`src/rtl/pdm_modulator.sv`:
```
// First-order delta-sigma PDM modulator with linear interpolation of 8-bit PCM input, OSR bits per sample.
// Latency: a sample is loaded at the next frame-load edge. It affects PDM_OUT from the following edge.
// Backpressure: S_READY is low while the input FIFO is full. It comes from the registered count only.
module pdm_modulator #(
  parameter int DATA_W     = 8,
  parameter int OSR_LOG2   = 6,
  parameter int FIFO_DEPTH = 2
) (
  input  logic              CLK,
  input  logic              RST,
  input  logic              EN,
  input  logic [DATA_W-1:0] S_DATA,
  input  logic              S_VALID,
  output logic              S_READY,
  output logic              PDM_OUT,
  output logic              UNDERRUN,
  input  logic              UNDERRUN_CLR
);

  localparam int W     = DATA_W + OSR_LOG2;
  localparam int SW    = W + 2;
  localparam int PTR_W = $clog2(FIFO_DEPTH);
  localparam int CNT_W = PTR_W + 1;
  localparam logic [CNT_W-1:0] DEPTH_C = CNT_W'(FIFO_DEPTH);

  typedef enum logic {IDLE, RUN} state_t;

  state_t              state_q, state_d;
  logic [OSR_LOG2-1:0] phase_q, phase_d;
  logic [W-1:0]        acc_q, acc_d;
  logic [DATA_W-1:0]   prev_q, prev_d;
  logic [DATA_W-1:0]   cur_q, cur_d;
  logic                pdm_q, pdm_d;
  logic                und_q, und_d;

  logic [DATA_W-1:0]   mem_q [FIFO_DEPTH];
  logic [DATA_W-1:0]   mem_d [FIFO_DEPTH];
  logic [PTR_W-1:0]    rd_ptr_q, rd_ptr_d;
  logic [PTR_W-1:0]    wr_ptr_q, wr_ptr_d;
  logic [CNT_W-1:0]    cnt_q, cnt_d;

  logic                s_ready;
  logic                push;
  logic                pop;
  logic                load;
  logic                fifo_nempty;

  logic signed [DATA_W:0] diff;
  logic signed [SW-1:0]   v_s;
  logic [W-1:0]           v_u;
  logic [W:0]             sum;
  logic                   unused_v;

  assign s_ready  = (cnt_q < DEPTH_C);
  assign S_READY  = s_ready;
  assign PDM_OUT  = pdm_q;
  assign UNDERRUN = und_q;

  // Interpolated level between prev and cur, plus the delta-sigma accumulator add.
  always_comb begin
    diff = $signed({1'b0, cur_q}) - $signed({1'b0, prev_q});
    v_s  = $signed({2'b00, prev_q, {OSR_LOG2{1'b0}}})
         + $signed({{(OSR_LOG2+1){diff[DATA_W]}}, diff})
         * $signed({{(DATA_W+2){1'b0}}, phase_q});
    // The interpolated value never leaves 0..(2**DATA_W-1)*OSR, so the top two bits are always zero.
    v_u      = v_s[W-1:0];
    unused_v = ^v_s[SW-1:W];
    sum      = {1'b0, acc_q} + {1'b0, v_u};
  end

  // Next-state logic for the run/idle control, the frame loads, the sticky flag and the FIFO.
  always_comb begin
    state_d  = state_q;
    phase_d  = phase_q;
    acc_d    = acc_q;
    prev_d   = prev_q;
    cur_d    = cur_q;
    pdm_d    = pdm_q;
    und_d    = und_q;
    mem_d    = mem_q;
    rd_ptr_d = rd_ptr_q;
    wr_ptr_d = wr_ptr_q;

    fifo_nempty = (cnt_q != '0);
    push        = S_VALID && s_ready;
    // A frame load uses the FIFO as it was before this edge, so a same-edge push is not seen.
    load        = EN && ((state_q == IDLE) ? fifo_nempty : (&phase_q));
    pop         = load && fifo_nempty;

    if (!EN) begin
      // Disabling drops the rest of the frame. The next start ramps up from zero again.
      state_d = IDLE;
      phase_d = '0;
      acc_d   = '0;
      prev_d  = '0;
      cur_d   = '0;
      pdm_d   = 1'b0;
    end else if (state_q == IDLE) begin
      if (fifo_nempty) begin
        state_d = RUN;
      end
    end else begin
      phase_d = phase_q + OSR_LOG2'(1);
      acc_d   = sum[W-1:0];
      pdm_d   = sum[W];
    end

    if (load) begin
      prev_d = cur_q;
      if (fifo_nempty) begin
        cur_d = mem_q[rd_ptr_q];
      end
    end

    // A new underrun takes priority over a clear request on the same edge.
    if (load && !fifo_nempty) begin
      und_d = 1'b1;
    end else if (UNDERRUN_CLR) begin
      und_d = 1'b0;
    end

    if (push) begin
      mem_d[wr_ptr_q] = S_DATA;
      wr_ptr_d        = wr_ptr_q + PTR_W'(1);
    end
    if (pop) begin
      rd_ptr_d = rd_ptr_q + PTR_W'(1);
    end
    cnt_d = cnt_q + CNT_W'(push) - CNT_W'(pop);
  end

  // State registers. Reset clears everything, including the FIFO contents.
  always_ff @(posedge CLK or negedge RST) begin
    if (!RST) begin
      state_q  <= IDLE;
      phase_q  <= '0;
      acc_q    <= '0;
      prev_q   <= '0;
      cur_q    <= '0;
      pdm_q    <= 1'b0;
      und_q    <= 1'b0;
      rd_ptr_q <= '0;
      wr_ptr_q <= '0;
      cnt_q    <= '0;
      for (int i = 0; i < FIFO_DEPTH; i++) begin
        mem_q[i] <= '0;
      end
    end else begin
      state_q  <= state_d;
      phase_q  <= phase_d;
      acc_q    <= acc_d;
      prev_q   <= prev_d;
      cur_q    <= cur_d;
      pdm_q    <= pdm_d;
      und_q    <= und_d;
      rd_ptr_q <= rd_ptr_d;
      wr_ptr_q <= wr_ptr_d;
      cnt_q    <= cnt_d;
      mem_q    <= mem_d;
    end
  end

endmodule

```
`config.mk`:
```
export PLATFORM = ihp-sg13g2
export DESIGN_NAME = pdm_modulator
export DESIGN_NICKNAME = d
export VERILOG_FILES = /design/src/rtl/pdm_modulator.sv
export SDC_FILE = /design/constraint.sdc
export NUM_CORES = 1
export LEC_CHECK = 0
export ABC_CLOCK_PERIOD_IN_PS = 5100
export BUFFER_PORTS_ARGS = -buffer_cell sg13g2_buf_2
export CORE_ASPECT_RATIO = 0.9
export CORE_MARGIN = 24
export CORE_UTILIZATION = 55
export CTS_BUF_LIST = sg13g2_buf_16
export DETAILED_ROUTE_END_ITERATION = 16
export MAX_ROUTING_LAYER = Metal4
export PLACE_DENSITY = 0.71
export SETUP_SLACK_MARGIN = 0.1
export SLEW_MARGIN = 20
export SYNTH_ARGS = -nofsm -noshare
export SYNTH_HDL_FRONTEND = slang
export SYNTH_SLANG_ARGS = --single-unit
```
`constraint.sdc`:
```
create_clock -name CLK -period 5.1 [get_ports CLK]
set_input_delay 1.02 -clock CLK [delete_from_list [all_inputs] [get_ports CLK]]
set_output_delay 1.02 -clock CLK [all_outputs]
set_load 0.02 [all_outputs]
```
; ---- Yosys cells after proc, flatten, opt, wreduce, memory -nomap -nowiden
; Cells that the tools add are included.
[op_classes]
eq_ne = 2
multipliers = 1
addsub = 8
bitwise = 2
order_cmp = 4
mux = 23
n_reduce_logical = 9
[ops]
columns = cell, n
row1 = 2-to-1 mux 8 bit, 9
row2 = 2-to-1 mux 14 bit, 2
row3 = bitwise mux 16 bit, 1
row4 = adder 14 x 14 -> 15 bit, 1
row5 = adder 14 bit, 1
row6 = multiplier 9 x 7 -> 14 bit, 1
row7 = 2-to-1 mux 6 bit, 2
row8 = subtractor 8 x 8 -> 9 bit, 1
row9 = demux 8 bit (select 1 bit), 1
row10 = 2-to-1 mux 1 bit, 8
row11 = "adder 6 x 1 -> 6 bit, second input constant", 1
row12 = AND reduction 6 bit, 1
row13 = logical AND 1 bit, 5
row14 = "greater-or-equal comparator 2 bit, second input constant", 2
row15 = "inequality test 2 x 1 -> 1 bit, second input constant", 2
row16 = inverter 1 -> 2 bit, 2
row17 = nonzero test 2 bit, 2
row18 = "adder 1 bit, second input constant", 2
row19 = adder 2 x 1 -> 2 bit, 1
row20 = "< comparator 2 x 1 -> 1 bit, second input constant", 1
row21 = "< comparator 2 bit, second input constant", 1
row22 = subtractor 2 x 1 -> 2 bit, 1
row23 = logical NOT 1 bit, 1
[word_totals]
inputBits = 13
regBits = 59
output_inout_bits = 3

; ---- Logic depth before layout (Yosys ltp)
; Gate-level depths: netlist of run 1.
[depth]
depth_word = 6
depth_mapped = 30
mapped_depth_nobuf = 22

; ---- Worst setup path before layout of run 1
; OpenSTA, ideal clock, no wires.
[synth_path]
kind = flip-flop to flip-flop
startpoint = register cur_q[0]
endpoint = register acc_q[13]
setup_slack_ns = 1.220
n_path_buf = 3
path_stages_with_launch = 26
arrival_ns = 3.749
t_required_ns = 4.969
period_less_slack_ns = 3.880
cell_sequence = dfrbpq_1 -> buf_8 -> nand2b_2 -> a221oi_1 -> buf_4 -> nor3_1 -> nor3_2 -> buf_2 -> mux2_1 -> xnor2_1 -> xor2_1 -> xor2_1 -> xor2_1 -> xor2_1 -> xor2_1 -> o21ai_1 -> and4_1 -> nor4_2 -> xor2_1 -> nor2b_1 -> o21ai_1 -> a21oi_1 -> o21ai_1 -> a22oi_1 -> mux2_1 -> nand4_1
[synth_via]
elab_chain_cells = 6
[synth_rtl]
columns = item, line_no
row1 = from (decl), 32  ; logic [DATA_W-1:0] cur_q, cur_d;
row2 = from (signal assigned), 153  ; cur_q <= cur_d;
row3 = subtractor 8 x 8 -> 9 bit, 61  ; diff = $signed({1'b0, cur_q}) - $signed({1'b0, prev_q});
row4 = multiplier 9 x 7 -> 14 bit, 64  ; * $signed({{(DATA_W+2){1'b0}}, phase_q});
row5 = adder 14 bit, 63  ; + $signed({{(OSR_LOG2+1){diff[DATA_W]}}, diff})
row6 = adder 14 x 14 -> 15 bit, 68  ; sum = {1'b0, acc_q} + {1'b0, v_u};
row7 = 2-to-1 mux 14 bit, 98  ; end else if (state_q == IDLE) begin
row8 = 2-to-1 mux 14 bit, 90  ; if (!EN) begin
row9 = to (signal assigned), 137  ; acc_q <= '0;
row10 = to (signal assigned), 151  ; acc_q <= acc_d;
row11 = to (decl), 30  ; logic [W-1:0] acc_q, acc_d;
; Every way passes these cells. The select of a mux whose other input is x is not followed.
; A chain may end at the register's enable or synchronous reset.

; ---- Worst setup path after layout of run 1
; Same ends and word-level chain as after synthesis.

==> results of run 1 <==
report_power, final:
group | internal (mW) | switching (mW)
sequential | 0.838 | 0.0849
clock | 0.483 | 0.193
combinational | 0.554 | 0.863
total | 1.87 | 1.14
registers in the layout, indices dropped and copies added, names as in the netlist:
| register | cells |
|---|---|
| PDM_OUT | 1 |
| prev_q | 8 |
| phase_q | 6 |
| rd_ptr_q | 1 |
| mem_q | 16 |
| state_q | 1 |
| wr_ptr_q | 1 |
| cur_q | 8 |
| cnt_q | 2 |
| UNDERRUN | 1 |
| acc_q | 14 |
worst min path at each step:
| stage | slack [ns] | to | start | cells after the start |
|---|---|---|---|---|
| finish | 0.29 | UNDERRUN$_DFFE_PN0P_ | UNDERRUN$_DFFE_PN0P_ | 2 |
| global route | 0.31 | wr_ptr_q$_DFFE_PN0P_ | wr_ptr_q$_DFFE_PN0P_ | 1 |
| CTS | 0.30 | wr_ptr_q$_DFFE_PN0P_ | wr_ptr_q$_DFFE_PN0P_ | 1 |
| detailed placement | 0.29 | wr_ptr_q$_DFFE_PN0P_ | wr_ptr_q$_DFFE_PN0P_ | 1 |
| global placement | 0.28 | UNDERRUN$_DFFE_PN0P_ | UNDERRUN$_DFFE_PN0P_ | 2 |
| floorplan | 0.27 | wr_ptr_q$_DFFE_PN0P_ | wr_ptr_q$_DFFE_PN0P_ | 1 |
synth_stat cells (30+ instances only):
library cell	count	area share, %
a21o_1	30	2.7
a21oi_1	90	5.8
a221oi_1	31	3.2
and2_1	40	2.6
buf_1	95	4.9
dfrbpq_1	59	21
inv_1	36	1.4
mux2_1	37	4.8
nand2_1	106	5.5
nand2b_1	35	2.3
nand3_1	81	5.3
nor2_1	86	4.5
nor2b_1	31	2.0
nor3_1	37	2.4
o21ai_1	106	6.9
xnor2_1	76	7.9
cells by family (layout without fill, tap and decap cells):
| family | after synthesis | count (layout) | synth area share, % |
|---|---|---|---|
| and+or+nand+nor | 552 | 552 | 36.04 |
| AOI/OAI and AO/OA | 284 | 284 | 20.80 |
| DFF | 59 | 59 | 20.66 |
| muxes | 38 | 38 | 5.071 |
| buffers and inverters | 143 | 155 | 7.470 |
| xor gates and xnor gates | 96 | 96 | 9.960 |
cells in the final DEF (no fill, tap or decap), drive strengths merged, types with 23 or more instances in the layout:
cell type | Yosys | layout
or2 | 23 | 23
mux2 | 37 | 37
o21ai | 106 | 106
and2 | 40 | 40
a22oi | 25 | 25
buf | 107 | 114
nand2b | 37 | 37
nand2 | 106 | 106
a221oi | 31 | 31
a21o | 30 | 30
nor3 | 38 | 38
nor2 | 86 | 86
xnor2 | 76 | 76
a21oi | 92 | 92
nand3 | 81 | 81
nand4 | 25 | 25
or3 | 25 | 25
inv | 36 | 41
nor2b | 31 | 31
dfrbpq | 59 | 59
final cells by class:
type | instances | area share [%]
repair buffers | 97 | 4.991
inverters | 36 | 1.334
clock buffers | 17 | 5.250
clock inverters | 5 | 0.1853
multi-input cells | 970 | 68.56
flip-flops and latches | 59 | 19.68
worst min-delay path, stage by stage (launching register included):
cell	delay [ns]
dfrbpq_1	0.17
nand2b_1	0.04
o21ai_1	0.04
layer usage:
layer	wire, um	share of wire (%)	track usage, %
Metal5	0	0	-
Metal4	1368	4.8	0.2371
Metal3	12700	45	14.15
Metal2	14350	50	21.96
timing repair:
item                       CTS  global route
setup buffers                0             6
gates resized for setup      0             2
setup endpoints to repair    0             3
stage by stage:
stage	power, mW	util [%]	instances	hold slack [ns]	setup WS, ns
after global placement	2.267	55.84	1156	0.2778	0.6201
final	3.017	59.30	1184	0.2909	0.5723
after floorplan	2.040	-	1172	0.2714	1.220
after CTS	2.985	59.06	1178	0.2955	0.5099
after global routing	3.199	59.30	1184	0.3123	0.1440
after detailed placement	2.292	55.84	1156	0.2862	0.5119
==> results.json, run 1 <==
{
  "finalHoldViolCount": 0,
  "worst_skew_pair.late_latency_ns": 0.22,
  "required_ns": 5.18,
  "grt-ovfl-total": 0,
  "crit-reg2reg-launch": "cur_q[0]$_DFF_PN0_",
  "crit_buf_inv": 1,
  "worst_path_dominant_cell_family": "compound AO/OA/AOI/OAI gates",
  "slowest_delay_ns": 0.30,
  "grt_start_max_net_pins": 17,
  "via_count_of_the_first_global_routing_pass": 7953,
  "timing.reg2reg.worst_path_depth": 23,
  "layout-area-overhead-vs-synth_pct": 4.980,
  "final.period_utilization_pct": 88.78,
  "post-dp-hpwl_mm": 22.16,
  "drive_gt1_share_pct": 3.632,
  "r2r_end": "acc_q[13]$_DFFE_PN0P_",
  "finalWirelength_mm": 28.42,
  "slew_headroom_pct": 81.32,
  "io-pin-count": 16,
  "grt_setup_unrepaired": "false",
  "clock_sinks": 59,
  "max_slew_violation_total_from_the_final_report": 0,
  "grt_antenna_before_repair": 0,
  "crit_path_end": "acc_q[13]$_DFFE_PN0P_",
  "total_via_count_after_detailed_routing": 8145,
  "timing.clock.skew_ns": 0.01330,
  "multiInputGateArea_mm2": 0.01007,
  "cts.htree.levels": 4,
  "timing.hold.worst.class": "reg2reg",
  "synth_seq_cells": 59,
  "layout.filler_cells": 1429,
  "cts-buffers-inserted": 17,
  "n_tap_cell": 0,
  "max_cap_viol": 0,
  "placement.io_buffers": 15,
  "clk_pin_slew_ns": 0.02,
  "syn_nets": 1185,
  "finalNetCount": 1194,
  "die_x_um": 216.1,
  "worstMarginPinSlew_ns": 0.4683,
  "critical_path_arrival_ns": 4.61,
  "detail_route.drc_violations": 0,
  "vdd_drop_max_uv": 14260,
  "p_per_area_mw_per_mm2": 205.4,
  "antenna_cells_inserted": 0,
  "crit_start": "cur_q[0]$_DFF_PN0_",
  "drt_pass1_iterations": 5,
  "critPathMaxFanout": 8,
  "layout.area.seq_mm2": 0.002890,
  "placedInstanceArea_mm2": 0.01383,
  "final_antenna_net_count": 0,
  "yosys.cell_types.count": 35,
  "critical-path-slowest-cell": "nand4_1",
  "via_per_inst": 6.879,
  "pins_over_their_fanout_limit": 1,
  "detail_route.iter0.violations": 586,
  "total_leakage_power_nw": 690.9,
  "run_status": "finished with violations",
  "core-area_mm2": 0.02477,
  "floorplan.initialDensity_pct": 56.49,
  "wl_per_cell_um": 24.01,
  "timing.final.setup_violations": 0,
  "grt.total_usage_pct": 12.31,
  "synth.yosys.seq_area_share_pct": 20.66,
  "tritoncts": "done",
  "setup_total_negative_slack_ns": 0,
  "ff2ff_setup_slack_ns": 0.57,
  "cts_max_path_buffers": 2,
  "grt_pass1_wl_mm": 47.20,
  "post_synth.cell_area_avg_um2": 11.94,
  "number_of_hold_repair_buffers_added_at_the_cts_stage": 0,
  "std_cell_rows": 39,
  "shortest_period_the_worst_path_allows_ns": 4.528,
  "clk_root_buffer_cell": "buf_16",
  "dominantRegCellSynth": "dfrbpq_1",
  "critical_path.cell_chain": "nand2b_2 > a221oi_1 > buf_1 > or3_1 > nand4_1 > and3_1 > o21ai_1 > a21oi_1 > xnor2_1 > xor2_1 > xor2_1 > xor2_1 > o21ai_1 > and4_1 > nor4_2 > xor2_1 > nor2b_1 > o21ai_1 > a21oi_1 > o21ai_1 > a22oi_1 > mux2_1 > nand4_1",
  "die_y_um": 199.3,
  "crit_path_end_kind": "register",
  "netlist_instances": 1172,
  "critPathKind": "reg2reg",
  "layout.cell_area.non_filler_mm2": 0.01469,
  "final_weighted_congestion_of_routability_driven_global_placement": 0.6019,
  "timing.critical_path.depth": 23,
  "failed_checks": "fanout limit",
  "design.die.area_mm2": 0.04307,
  "synthesis.area_mm2": 0.01399,
  "ys.warnings.count": 1,
  "maxClockFrequency_ghz": 0.2209,
  "cp-start-kind": "register"
}
(Power assumes the default switching activity.)
==> inputs of run 2 (changes only) <==
- CORE_MARGIN: 24 -> 20
- CTS_CLUSTER_DIAMETER: default -> 80
==> run 2 against run 1 <==
Against the previous run:
- the run still ends with fanout limit unresolved
- critical endpoint unchanged
- critical path depth unchanged
- clock power about the same
- critical path type unchanged
- largest cell class unchanged
- combinational power down 3%
- utilization down 0.050 points
- global-route usage up 0.83 points
- worst hold slack worse by 0.0066 ns
- sequential share of layout area up 0.073 points
==> results.json, run 2 (synthesis results as in run 1) <==
{
  "critical-path-slowest-cell": "xnor2_1",
  "grt.total_usage_pct": 13.14,
  "maxClockFrequency_ghz": 0.2177,
  "clock_sinks": 59,
  "final_weighted_congestion_of_routability_driven_global_placement": 0.6108,
  "share_comb_of_total_power_pct": 46.3,
  "finalNetCount": 1188,
  "total_leakage_power_nw": 692.4,
  "setup_total_negative_slack_ns": 0,
  "worstMarginPinSlew_ns": 0.4838,
  "shortest_period_the_worst_path_allows_ns": 4.594,
  "grt_antenna_before_repair": 0,
  "tritoncts": "done",
  "cts-buffers-inserted": 17,
  "intPower_mw": 1.866,
  "n_tap_cell": 0,
  "min_from": "UNDERRUN$_DFFE_PN0P_",
  "layout.filler_cells": 1422,
  "placement.io_buffers": 15,
  "detail_route.drc_violations": 0,
  "finalWirelength_mm": 27.88,
  "floorplan.initialDensity_pct": 56.65,
  "failed_checks": "fanout limit",
  "clock_power_share_pct": 22.7,
  "max_cap_viol": 0,
  "largest_reg_flops": 16,
  "critPathMaxFanout": 8,
  "busiest_layer": "Metal2",
  "crit_start": "prev_q[2]$_DFFE_PN0P_",
  "post-dp-hpwl_mm": 21.97,
  "clk_pin_slew_ns": 0.03,
  "critical_path.cell_chain": "buf_1 > nor2b_1 > a21oi_1 > a21oi_1 > o21ai_1 > xnor2_1 > xor2_1 > xnor2_1 > a21o_1 > nand4_1 > and3_1 > o21ai_1 > a21oi_1 > o21ai_1 > a21o_1 > a21oi_1 > a221oi_1 > o21ai_1 > or2_1 > a21o_1 > a22oi_1 > mux2_1 > nand4_1",
  "final_antenna_net_count": 0,
  "via_per_inst": 6.775,
  "layout_common_cells": "nand2_1, o21ai_1, a21oi_1, nor2_1, nand3_1",
  "global_route.usage.metal2_pct": 22.83,
  "die_x_um": 208.1,
  "fin_hold_ws_ns": 0.2843,
  "p_sw_share_pct": 37.49,
  "die_y_um": 191.3,
  "timing.clock.skew_ns": 0.007714,
  "timing.hold.worst.class": "reg2reg",
  "drt_pass1_iterations": 5,
  "final.period_utilization_pct": 90.07,
  "p_switching_mw": 1.119,
  "cts.htree.levels": 4,
  "max_slew_violation_total_from_the_final_report": 0,
  "io-pin-count": 16,
  "grt_setup_unrepaired": "false",
  "antenna_cells_inserted": 0,
  "slowest_delay_ns": 0.36,
  "drive_gt1_share_pct": 3.565,
  "p_per_area_mw_per_mm2": 204.1,
  "worst_skew_pair.late_latency_ns": 0.22,
  "grt_pass1_wl_mm": 45.50,
  "finalPower_mw": 2.986,
  "crit_path_end_kind": "register",
  "finalHoldViolCount": 0,
  "via_count_of_the_first_global_routing_pass": 7757,
  "p_seq_share_pct": 31.0,
  "core-area_mm2": 0.02470,
  "wl_per_cell_um": 23.67,
  "crit-reg2reg-launch": "prev_q[2]$_DFFE_PN0P_",
  "number_of_hold_repair_buffers_added_at_the_cts_stage": 0,
  "metal3_usage_pct": 15.77,
  "cts_max_path_buffers": 2,
  "largestRegisters": "mem_q: 16 flops, acc_q: 14 flops",
  "std_cell_rows": 39,
  "run_status": "finished with violations",
  "detail_route.iter0.violations": 398,
  "layout-area-overhead-vs-synth_pct": 4.591,
  "timing.final.setup_violations": 0,
  "pins_over_their_fanout_limit": 1,
  "total_via_count_after_detailed_routing": 7981,
  "required_ns": 5.19,
  "slew_headroom_pct": 80.71,
  "grt-ovfl-total": 0,
  "critical_path_arrival_ns": 4.68,
  "critPathKind": "reg2reg",
  "worst_path_dominant_cell_family": "compound AO/OA/AOI/OAI gates",
  "crit_buf_inv": 1,
  "clk_root_buffer_cell": "buf_16",
  "largest-register": "mem_q",
  "grt_start_max_net_pins": 17,
  "cp-start-kind": "register",
  "final_core_utilization_pct": 59.25,
  "vdd_drop_max_uv": 9268,
  "design.die.area_mm2": 0.03981,
  "global_route.usage.metal4_pct": 0.1228
}
==> run 2: final cells by class <==
cell class,instances,area [um^2],area share (%)
timing repair buffer,91,689.5,4.712
clock buffer,17,771.1,5.270
sequential,59,2890,19.75
inverter,36,196.0,1.339
clock inverter,5,27.22,0.1860
multi-input combinational,970,10060,68.74
==> run 2: routing by layer <==
layer   wire (um)  part of all wire, %  vias up
Metal1          -                    -     4156
Metal4       1338                  4.8        0
Metal5          0                    0        -
Metal2      13910                   50     3606
Metal3      12630                   45      219
==> run 2: per-stage QoR <==
| stage | instances | area, um^2 | setup WS, ns |
|---|---|---|---|
| finish | 1178 | 14630 | 0.5064 |
| CTS | 1175 | 14610 | 0.4505 |
| global placement | 1153 | 13810 | 0.6608 |
| floorplan | 1172 | 13990 | 1.220 |
| detailed placement | 1153 | 13810 | 0.4467 |
| global route | 1178 | 14630 | 0.1045 |
==> run 2: worst min-delay path, delay by kind of cell (launching register included) <==
kind / cells / cell delay [ns]
AO/OA/AOI/OAI: 1 / 0.04
AND/OR/NAND/NOR: 1 / 0.04
flip-flops: 1 / 0.17
==> run 2: what timing repair did <==
action / in CTS / in global routing
setup endpoints to repair: 0 / 1
setup buffers: 0 / 3
resized for setup: 0 / 1
==> run 2: power groups by stage <==
| stage | logic (mW) | registers (mW) | clock network [mW] |
|---|---|---|---|
| final | 1.38 | 0.927 | 0.678 |
| after global routing | 1.52 | 0.945 | 0.704 |
| after CTS | 1.36 | 0.930 | 0.686 |
| after detailed placement | 1.35 | 0.933 | 0 |
| after global placement | 1.33 | 0.929 | 0 |
| after floorplan | 1.16 | 0.884 | 0 |
==> run 2: path summary, 6_finish.rpt <==
path	depth (start not counted)	slack, ns	endpoint
worst min-delay path	2	0.28	UNDERRUN$_DFFE_PN0P_
max in group asynchronous	4	3.26	mem_q[7]$_DFFE_PN0P_
worst max register to register	23	0.51	acc_q[13]$_DFFE_PN0P_
worst max-delay path	23	0.51	acc_q[13]$_DFFE_PN0P_
worst min register to register	2	0.28	UNDERRUN$_DFFE_PN0P_
min in group asynchronous	1	1.04	PDM_OUT$_DFFE_PN0P_
